File: src/rtl/soc_rom_wb_pkg.sv
// Shared widths, FSM encoding and helpers for the boot ROM Wishbone front-end.
package soc_rom_wb_pkg;

  localparam int unsigned RW              = 16;
  localparam int unsigned WB_ADDR_W       = 24;
  localparam int unsigned ROM_WORD_W      = 32;
  localparam int unsigned WAIT_CNT_W      = 3;
  localparam int unsigned MAX_WAIT_STATES = (1 << WAIT_CNT_W) - 1;

  typedef enum logic [1:0] {
    ST_IDLE = 2'd0,
    ST_WAIT = 2'd1,
    ST_RESP = 2'd2,
    ST_ERR  = 2'd3
  } state_e;

  // Request fields captured from the bus in IDLE.
  typedef struct packed {
    logic                 we;
    logic [WB_ADDR_W-1:0] adr;
  } wb_req_t;

  // Odd halfword address picks the upper half of a ROM word.
  function automatic logic [RW-1:0] hw_sel(input logic [ROM_WORD_W-1:0] word,
                                           input logic                  odd);
    return odd ? word[ROM_WORD_W-1 -: RW] : word[RW-1:0];
  endfunction

endpackage

File: src/rtl/soc_rom.sv
// Combinational boot ROM array; contents come from the IMAGE parameter.
module soc_rom
  import soc_rom_wb_pkg::*;
#(
  parameter int unsigned                           WIN_W = 8,
  parameter logic [ROM_WORD_W*(2**(WIN_W-1))-1:0]  IMAGE = '0
) (
  input  logic [WB_ADDR_W-1:0] in_addr,
  output logic [RW-1:0]        out_data
);

  localparam int unsigned N_WORDS = 2**(WIN_W-1);
  localparam int unsigned IDX_W   = WIN_W - 1;

  logic [ROM_WORD_W-1:0] mem [N_WORDS];
  logic [IDX_W-1:0]      word_idx;
  logic                  unused_hi;

  // Unpack the flat image into 32-bit words.
  for (genvar g = 0; g < N_WORDS; g++) begin : g_word
    assign mem[g] = IMAGE[g*ROM_WORD_W +: ROM_WORD_W];
  end

  assign word_idx  = in_addr[WIN_W-1:1];
  assign out_data  = hw_sel(mem[word_idx], in_addr[0]);
  assign unused_hi = ^in_addr[WB_ADDR_W-1:WIN_W];

endmodule

File: src/rtl/soc_rom_wb.sv
// Wishbone classic slave front-end for the boot ROM: window decode,
// programmable wait states, registered read data, single-cycle ack/err.
module soc_rom_wb
  import soc_rom_wb_pkg::*;
#(
  parameter logic [WB_ADDR_W-1:0]                  BASE_ADDR   = WB_ADDR_W'(24'hffe000),
  parameter int unsigned                           WIN_W       = 8,
  parameter int unsigned                           WAIT_STATES = 1,
  parameter logic [ROM_WORD_W*(2**(WIN_W-1))-1:0]  ROM_IMAGE   = '0
) (
  input  logic                 i_clk,
  input  logic                 i_rst_n,
  input  logic                 wb_cyc,
  input  logic                 wb_stb,
  input  logic                 wb_we,
  input  logic [WB_ADDR_W-1:0] wb_adr,
  output logic [RW-1:0]        wb_o_dat,
  output logic                 wb_ack,
  output logic                 wb_err
);

  localparam logic [WAIT_CNT_W-1:0] WS_LOAD = WAIT_CNT_W'(WAIT_STATES);

  // The wait counter is only 3 bits wide.
  if (WAIT_STATES > MAX_WAIT_STATES) begin : g_bad_wait_states
    $error("soc_rom_wb: WAIT_STATES must be in 0..7");
  end

  state_e                state_q, state_d;
  logic [WB_ADDR_W-1:0]  adr_q, adr_d;
  logic [WAIT_CNT_W-1:0] cnt_q, cnt_d;
  logic [RW-1:0]         dat_q, dat_d;
  logic                  ack_q, ack_d;
  logic                  err_q, err_d;

  wb_req_t               req_c;
  logic                  req_vld_c;
  logic                  win_hit_c;
  logic [WB_ADDR_W-1:0]  rom_addr;
  logic [RW-1:0]         rom_data;
  logic                  unused_adr_hi;

  assign req_c     = '{we: wb_we, adr: wb_adr};
  // A response still on the bus blocks re-capture of the same strobe.
  assign req_vld_c = wb_cyc & wb_stb & ~ack_q & ~err_q;
  assign win_hit_c = (req_c.adr[WB_ADDR_W-1:WIN_W] == BASE_ADDR[WB_ADDR_W-1:WIN_W]);

  // ROM always sees the captured offset inside the window.
  assign rom_addr      = {BASE_ADDR[WB_ADDR_W-1:WIN_W], adr_q[WIN_W-1:0]};
  assign unused_adr_hi = ^adr_q[WB_ADDR_W-1:WIN_W];

  soc_rom #(
    .WIN_W (WIN_W),
    .IMAGE (ROM_IMAGE)
  ) u_rom (
    .in_addr  (rom_addr),
    .out_data (rom_data)
  );

  // Next-state and response logic.
  always_comb begin
    state_d = state_q;
    adr_d   = adr_q;
    cnt_d   = cnt_q;
    dat_d   = dat_q;
    ack_d   = 1'b0;
    err_d   = 1'b0;
    unique case (state_q)
      ST_IDLE: begin
        if (req_vld_c) begin
          adr_d = req_c.adr;
          cnt_d = WS_LOAD;
          if (req_c.we || !win_hit_c) begin
            state_d = ST_ERR;
          end else if (WAIT_STATES == 0) begin
            state_d = ST_RESP;
          end else begin
            state_d = ST_WAIT;
          end
        end
      end
      ST_WAIT: begin
        if (!wb_cyc) begin
          state_d = ST_IDLE;
        end else begin
          cnt_d = cnt_q - WAIT_CNT_W'(1);
          if (cnt_q == WAIT_CNT_W'(1)) begin
            state_d = ST_RESP;
          end
        end
      end
      ST_RESP: begin
        dat_d   = rom_data;
        ack_d   = 1'b1;
        state_d = ST_IDLE;
      end
      ST_ERR: begin
        err_d   = 1'b1;
        state_d = ST_IDLE;
      end
      default: state_d = ST_IDLE;
    endcase
  end

  // State and output registers with synchronous active-low reset.
  always_ff @(posedge i_clk) begin
    if (!i_rst_n) begin
      state_q <= ST_IDLE;
      adr_q   <= BASE_ADDR;
      cnt_q   <= '0;
      dat_q   <= '0;
      ack_q   <= 1'b0;
      err_q   <= 1'b0;
    end else begin
      state_q <= state_d;
      adr_q   <= adr_d;
      cnt_q   <= cnt_d;
      dat_q   <= dat_d;
      ack_q   <= ack_d;
      err_q   <= err_d;
    end
  end

  assign wb_o_dat = dat_q;
  assign wb_ack   = ack_q;
  assign wb_err   = err_q;

endmodule

File: config.mk
export PLATFORM = ihp-sg13g2
export DESIGN_NAME = soc_rom_wb
export DESIGN_NICKNAME = d
export VERILOG_FILES = /design/src/rtl/soc_rom_wb_pkg.sv /design/src/rtl/soc_rom.sv /design/src/rtl/soc_rom_wb.sv
export SDC_FILE = /design/constraint.sdc
export NUM_CORES = 1
export LEC_CHECK = 0
export BUFFER_PORTS_ARGS = -buffer_cell sg13g2_buf_2
export CELL_PAD_IN_SITES_DETAIL_PLACEMENT = 1
export CELL_PAD_IN_SITES_GLOBAL_PLACEMENT = 1
export CORE_AREA = 18 18 81 84
export CTS_BUF_LIST = sg13g2_buf_4 sg13g2_buf_8 sg13g2_buf_16
export CTS_CLUSTER_DIAMETER = 80
export DETAILED_ROUTE_END_ITERATION = 10
export DIE_AREA = 0 0 99 102
export GPL_TIMING_DRIVEN = 0
export MAX_ROUTING_LAYER = Metal4
export PLACE_DENSITY_LB_ADDON = 0.15
export REMOVE_ABC_BUFFERS = 1
export SYNTH_ARGS = -nofsm -noshare
export SYNTH_HDL_FRONTEND = slang
export SYNTH_SLANG_ARGS = --single-unit
File: constraint.sdc
create_clock -name i_clk -period 1.2 [get_ports i_clk]
set_input_delay 0.24 -clock i_clk [delete_from_list [all_inputs] [get_ports i_clk]]
set_output_delay 0.24 -clock i_clk [all_outputs]
set_load 0.01 [all_outputs]
==> run_results.csv, run 1 <==
group,metric,value,unit
placement,dp.final_hpwl,1930,µm
sta,layout_worst_path_cycle_share,76.8,%
clock_network,root_buffer_master,"sg13g2_buf_4",
placement,pre_cts_ws,230,ps
clock_network,clk_pin_slew_worst_paths,40,ps
job,drv_cap,0,
routing,drt-wirelength-per-cell,23.0,µm
clock_network,htreeDepth,1,
synth,synth.mux.area_fraction,2.14,%
global_route,gr-usage-all-layers,4.09,%
power,cell_pwr_density,493,nW/µm²
worst_setup_path,cp-start-kind,"register",
sta,setup_viol,0,
placement,globalplace.congestion,0.602,
sta,clock-skew-final,2.48,ps
cells_and_area,multi_input_area,339,µm²
sta,fanout_violations,0,
cells_and_area,design.final.nets,124,
synth,synth.cell_area,847,µm²
synth,cell_count_after_synthesis,63,
routing,metal4RoutedLength,0,µm
routing,antenna_violating_nets_post_route,0,
synth,synth_compound_area_share,4.28,%
floorplan,site_rows,17,
placement,placement.io_buffers,22,
routing,viasPerCell,4.48,
run_status,run_status,"completed",
global_route,global_route.overflow_total,0,
routing,drcViolationCount,0,
worst_setup_path,worst-endpoint-required,1230,ps
synth,synthXorXnorAreaFrac,1.71,%
synth,register_area_share_after_synthesis,40.5,%
floorplan,ios,47,
sta,maxSlewViolCount,0,
power,p_leak,171,nW
cells_and_area,sequential_cell_area,343,µm²
routing,routed-via-count,421,
routing,wl_metal2,1010,µm
worst_setup_path,critPathKind,"register to register",
clock_network,post_cts_resized,0,
sta,setup_slack,278,ps
hold_path,tightest_hold_check_type,"input port to register",
synth,synth_seq_cells,7,
cells_and_area,area_delta_synth_final,33.6,%
synth,yosys.area_share.simple,31.9,%
clock_network,tritoncts_num_sinks,7,
clock_network,clock_tree_from_tritoncts,"done",
clock_network,clk_latency,160,ps
floorplan,placeableCoreArea,4010,µm²
floorplan,die_width,99,µm
global_route,first_global_vias,474,
routing,finalWirelength,2160,µm
power,power.ir.vdd_worst,5.02,mV
sta,timing.setup.tns,0,ps
global_route,initial_antenna_violation_count,0,
routing,dr_wl_metal3,1160,µm
routing,drt-initial-drc-count,14,
cells_and_area,antenna_cells,0,
sta,slew_headroom,91.6,%
sta,rsz_0062_raised_after_global_routing,"false",
sta,post_route_minimum_period,922,ps
global_route,largest_net_degree_at_the_start_of_global_routing,7,
floorplan,tap-cell-count,0,
worst_setup_path,critPathCaptureType,"register",
worst_setup_path,critical_path_data_arrival_time,950,ps
worst_setup_path,cp_max_fo,6,
synth,yosysWarnings,1,
sta,fmax,1080,MHz
clock_network,cts_setup_buffers,0,
synth,main_synth_ff_type,"sg13g2_dfrbpq_1",
synth,synth_comb_area_leader,"simple AND/OR/NAND/NOR gates",
floorplan,die_h,102,µm
cells_and_area,stdcell_area,1130,µm²
synth,synth_area_per_cell,13.4,µm²
synth,synth.lib_cells_used.distinct,22,
cells_and_area,layout-drive-gt1-share,30.9,%
placement,placed_area,1080,µm²
routing,drt_first_pass_iters,2,
cells_and_area,layout.core_utilization,28.2,%
clock_network,tritoncts.num_buffers,3,
sta,finalHoldViolations,0,
sta,tightest_slew,211,ps
global_route,grt_first_pass_wirelength,3140,µm
clock_network,cts_hold_repair.buffers,0,
floorplan,die_area,10100,µm²
floorplan,effective_utilization_at_floorplan,21.1,%
clock_network,max-clock-path-buffers,2,
cells_and_area,fillers,327,
[worst max-delay path, cell delays in order (launching register included)]
cell and delay (ps):
sg13g2_dfrbpq_1 250, sg13g2_nand3b_1 210, sg13g2_nor3_1 150, sg13g2_xnor2_1 90, sg13g2_nor3_1 90
[through the flow]
stage,total power (W),std cells,hold slack [ps]
detailed placement,0.000405,90,319
global route,0.000586,94,236
floorplan,0.000375,68,288
finish,0.000558,94,237
CTS,0.000562,94,233
global placement,0.000405,90,315
[cell type report]
type / instances / share of cell area (%)
multi-input cells: 32 / 30.0
repair buffers: 22 / 17.6
tie cells: 23 / 14.7
flip-flops and latches: 7 / 30.3
inverters: 6 / 3.04
clock buffers: 3 / 3.85
clock inverters: 1 / 0.481
[cell usage after synthesis, types with 2 or more instances]
cell type | count | area [µm²]
sg13g2_o21ai_1 | 2 | 18.1
sg13g2_nor4_1 | 2 | 21.8
sg13g2_nand3b_1 | 2 | 25.4
sg13g2_buf_1 | 16 | 116
sg13g2_inv_1 | 5 | 27.2
sg13g2_nor2_1 | 5 | 36.3
sg13g2_nor3_1 | 5 | 45.4
sg13g2_a21oi_1 | 2 | 18.1
sg13g2_dfrbpq_1 | 7 | 343
sg13g2_nand4_1 | 4 | 43.5
sg13g2_nand2b_2 | 2 | 29.0
[cell usage in the layout, fill, tap and decap left out, drive strengths merged]
| cell type | instances |
|---|---|
| mux2 | 1 |
| buf | 25 |
| xnor2 | 1 |
| tielo | 16 |
| dfrbpq | 7 |
| nand2b | 3 |
| nor4 | 3 |
| o21ai | 2 |
| nand2 | 1 |
| nand3 | 1 |
| tiehi | 7 |
| nor3 | 5 |
| a21oi | 2 |
| nand3b | 2 |
| or2 | 1 |
| nor2 | 5 |
| inv | 7 |
| or3 | 1 |
| nand4 | 4 |
[where the power goes]
| group | switching, W | internal, W |
|---|---|---|
| Combinational | 0.0000370 | 0.0000327 |
| Sequential | 0.00000657 | 0.000328 |
| Clock | 0.0000602 | 0.0000938 |
| Total | 0.000104 | 0.000454 |
[kinds of logic after synthesis]
logic type,count (synthesis)
AND/OR/NAND/NOR,26
buffers and inverters,22
flip-flops,7
AO/OA/AOI/OAI,4
other,2
XOR/XNOR,1
multiplexers,1
[sequential cells by signal (all words and copies together) (netlist names)]
name     flops
wb_ack       1
cnt_q        3
state_q      2
wb_err       1
[layer usage]
metal | vias to the layer above | part of all wire [%] | global-route usage, %
Metal1 | 239 | - | -
Metal2 | 182 | 47 | 7.19
Metal3 | 0 | 53 | 4.87
Metal4 | 0 | 0 | 0
Metal5 | - | 0 | -
[final timing paths]
kind	slack (ps)	startpoint	depth (start not counted)	to
worst max register to register	280	state_q[0]	4	cnt_q[2]
worst min register to register	330	cnt_q[2]	2	cnt_q[2]
worst min-delay path	240	i_rst_n	3	cnt_q[0]
worst max-delay path	280	state_q[0]	4	cnt_q[2]
No activity file was read; power rests on OpenSTA's default activity.
==> inputs of run 2 (changes only) <==
Clock period 1.2 ns to 0.97 ns, I/O delays scaled along.
==> run_results.csv, run 2 (synthesis gave the netlist of run 1 again) <==
group,metric,value,unit
worst_setup_path,max_stage_delay_cell_worst_path,"sg13g2_dfrbpq_1",
power,power.ir.vdd_worst,6.22,mV
routing,viasPerCell,4.47,
worst_setup_path,critical_path_cell_count,4,
power,cellInternalPower,0.000562,W
routing,finalWirelength,2160,µm
sta,fin_worst_hold_slack,193,ps
clock_network,clk_latency,160,ps
placement,pre_cts_ws,45.9,ps
floorplan,die_area,10100,µm²
routing,drt-wirelength-per-cell,22.8,µm
power,combPwrFrac,12.7,%
worst_setup_path,critPathCaptureType,"register",
routing,routed-via-count,425,
sta,fmax,1150,MHz
clock_network,max-clock-path-buffers,2,
worst_setup_path,worst-endpoint-required,1000,ps
clock_network,cts_hold_repair.buffers,0,
power,cell_pwr_density,595,nW/µm²
sta,maxSlewViolCount,0,
sta,post_route_minimum_period,873,ps
clock_network,tritoncts_num_sinks,7,
sta,setup_slack,97.2,ps
routing,drt-initial-drc-count,15,
floorplan,placeableCoreArea,4010,µm²
global_route,largest_net_degree_at_the_start_of_global_routing,7,
power,pwr-share-clk,27.2,%
floorplan,die_h,102,µm
cells_and_area,regMostFlops,"cnt_q",
power,p_leak,170,nW
clock_network,tritoncts.num_buffers,3,
power,fin_total_pwr,0.000689,W
sta,fanout_violations,0,
sta,tightest_slew,202,ps
global_route,global_route.overflow_total,0,
cells_and_area,largest_register_ff_count,3,
worst_setup_path,cp_max_fo,6,
global_route,first_global_vias,474,
cells_and_area,area_delta_synth_final,36.6,%
cells_and_area,design.final.nets,125,
cells_and_area,antenna_cells,0,
sta,clock-skew-final,2.25,ps
power,power_switching_share,18.4,%
worst_setup_path,cp-start-kind,"register",
worst_setup_path,critPathKind,"register to register",
worst_setup_path,cpPeakStageDelay,250,ps
floorplan,tap-cell-count,0,
worst_setup_path,timing.critical_path.max_delay_family,"simple AND/OR/NAND/NOR gates",
placement,placement.io_buffers,22,
floorplan,effective_utilization_at_floorplan,21.1,%
cells_and_area,layout.cells.most_common_list,"sg13g2_buf_2, sg13g2_tielo, sg13g2_dfrbpq_1, sg13g2_tiehi, sg13g2_inv_1",
cells_and_area,layout.core_utilization,28.9,%
worst_setup_path,critical_path.cell_chain,"nand3b_1 -> nor3_2 -> xnor2_1 -> nor3_1",
cells_and_area,biggestRegsByFlops,"cnt_q: 3 flops, state_q: 2 flops",
power,netsw,0.000127,W
worst_setup_path,critical_path_data_arrival_time,900,ps
cells_and_area,layout-drive-gt1-share,32.6,%
global_route,grt_first_pass_wirelength,3140,µm
routing,drt_first_pass_iters,4,
routing,drcViolationCount,0,
floorplan,ios,47,
clock_network,clock_tree_from_tritoncts,"done",
hold_path,worst_hold_path_cell_count,3,
clock_network,clk_pin_slew_worst_paths,40,ps
placement,globalplace.congestion,0.602,
worst_setup_path,path_buf_inv,0,
worst_setup_path,worstRegToRegCells,4,
job,drv_cap,0,
clock_network,htreeDepth,1,
sta,slew_headroom,91.9,%
routing,antenna_violating_nets_post_route,0,
global_route,gr-usage-all-layers,4.09,%
floorplan,die_width,99,µm
power,seqPwrFrac,60.0,%
run_status,run_status,"completed",
sta,finalHoldViolations,0,
sta,layout_worst_path_cycle_share,90.0,%
hold_path,tightest_hold_check_type,"input port to register",
floorplan,site_rows,17,
placement,dp.final_hpwl,1930,µm
global_route,initial_antenna_violation_count,0,
cells_and_area,mostFrequentLayoutCell,"sg13g2_buf_2",
sta,setup_viol,0,
clock_network,root_buffer_master,"sg13g2_buf_4",
## run 2: cell count changes in the layout (fill, tap and decap cells not counted)
| cell | previous run | this run |
|---|---|---|
| sg13g2_nor3_2 | 0 | 1 |
| sg13g2_nor3_1 | 5 | 4 |
| sg13g2_nor4_1 | 2 | 1 |
| sg13g2_buf_1 | 0 | 1 |
| sg13g2_nor4_2 | 1 | 2 |
## run 2: final timing paths
check                                start       end  slack, ps
worst min-delay path               i_rst_n  cnt_q[0]        190
worst max-delay path            state_q[0]  cnt_q[2]        100
worst max register to register  state_q[0]  cnt_q[2]        100
worst min register to register    cnt_q[2]  cnt_q[2]        330
## run 2: per-layer routing
| metal | vias to the layer above | wire length, µm | GRT usage, % |
|---|---|---|---|
| Metal5 | - | 0 | - |
| Metal4 | 0 | 0 | 0 |
| Metal3 | 0 | 1170 | 4.87 |
| Metal2 | 184 | 991 | 7.19 |
| Metal1 | 241 | - | - |
## run 2: area by class of cell
type | count | area, µm²
clock buffer | 3 | 43.5
multi-input combinational | 32 | 357
fill | 325 | 2850
timing repair buffer | 23 | 207
tie | 23 | 167
inverter | 6 | 34.5
sequential | 7 | 343
clock inverter | 1 | 5.44
## run 2: worst reg2reg max path: cells and delay by family (launching register included)
| family | cells | stage delay [ps] |
|---|---|---|
| xor gates and xnor gates | 1 | 80 |
| DFF | 1 | 250 |
| and+or+nand+nor | 3 | 410 |
## run 2: repair_timing
item | 4_1_cts | 5_1_grt
setup buffers | 0 | 1
setup endpoints to repair | 0 | 2
gates resized for setup | 0 | 2
## run 2: per-stage QoR
stage	cell area, µm²	TNS, ps	instances
floorplan	884	0	68
global placement	1080	0	90
detailed placement	1080	0	90
CTS	1130	0	94
global route	1160	-2.41	95
finish	1160	0	95
## run 2: power by group through the flow
| stage | sequential, W | clock [W] | combinational, W |
|---|---|---|---|
| finish | 0.000414 | 0.000188 | 0.0000878 |
| global route | 0.000415 | 0.000212 | 0.0000994 |
| CTS | 0.000413 | 0.000198 | 0.0000843 |
| detailed placement | 0.000418 | 0 | 0.0000839 |
| global placement | 0.000418 | 0 | 0.0000828 |
| floorplan | 0.000416 | 0 | 0.0000478 |
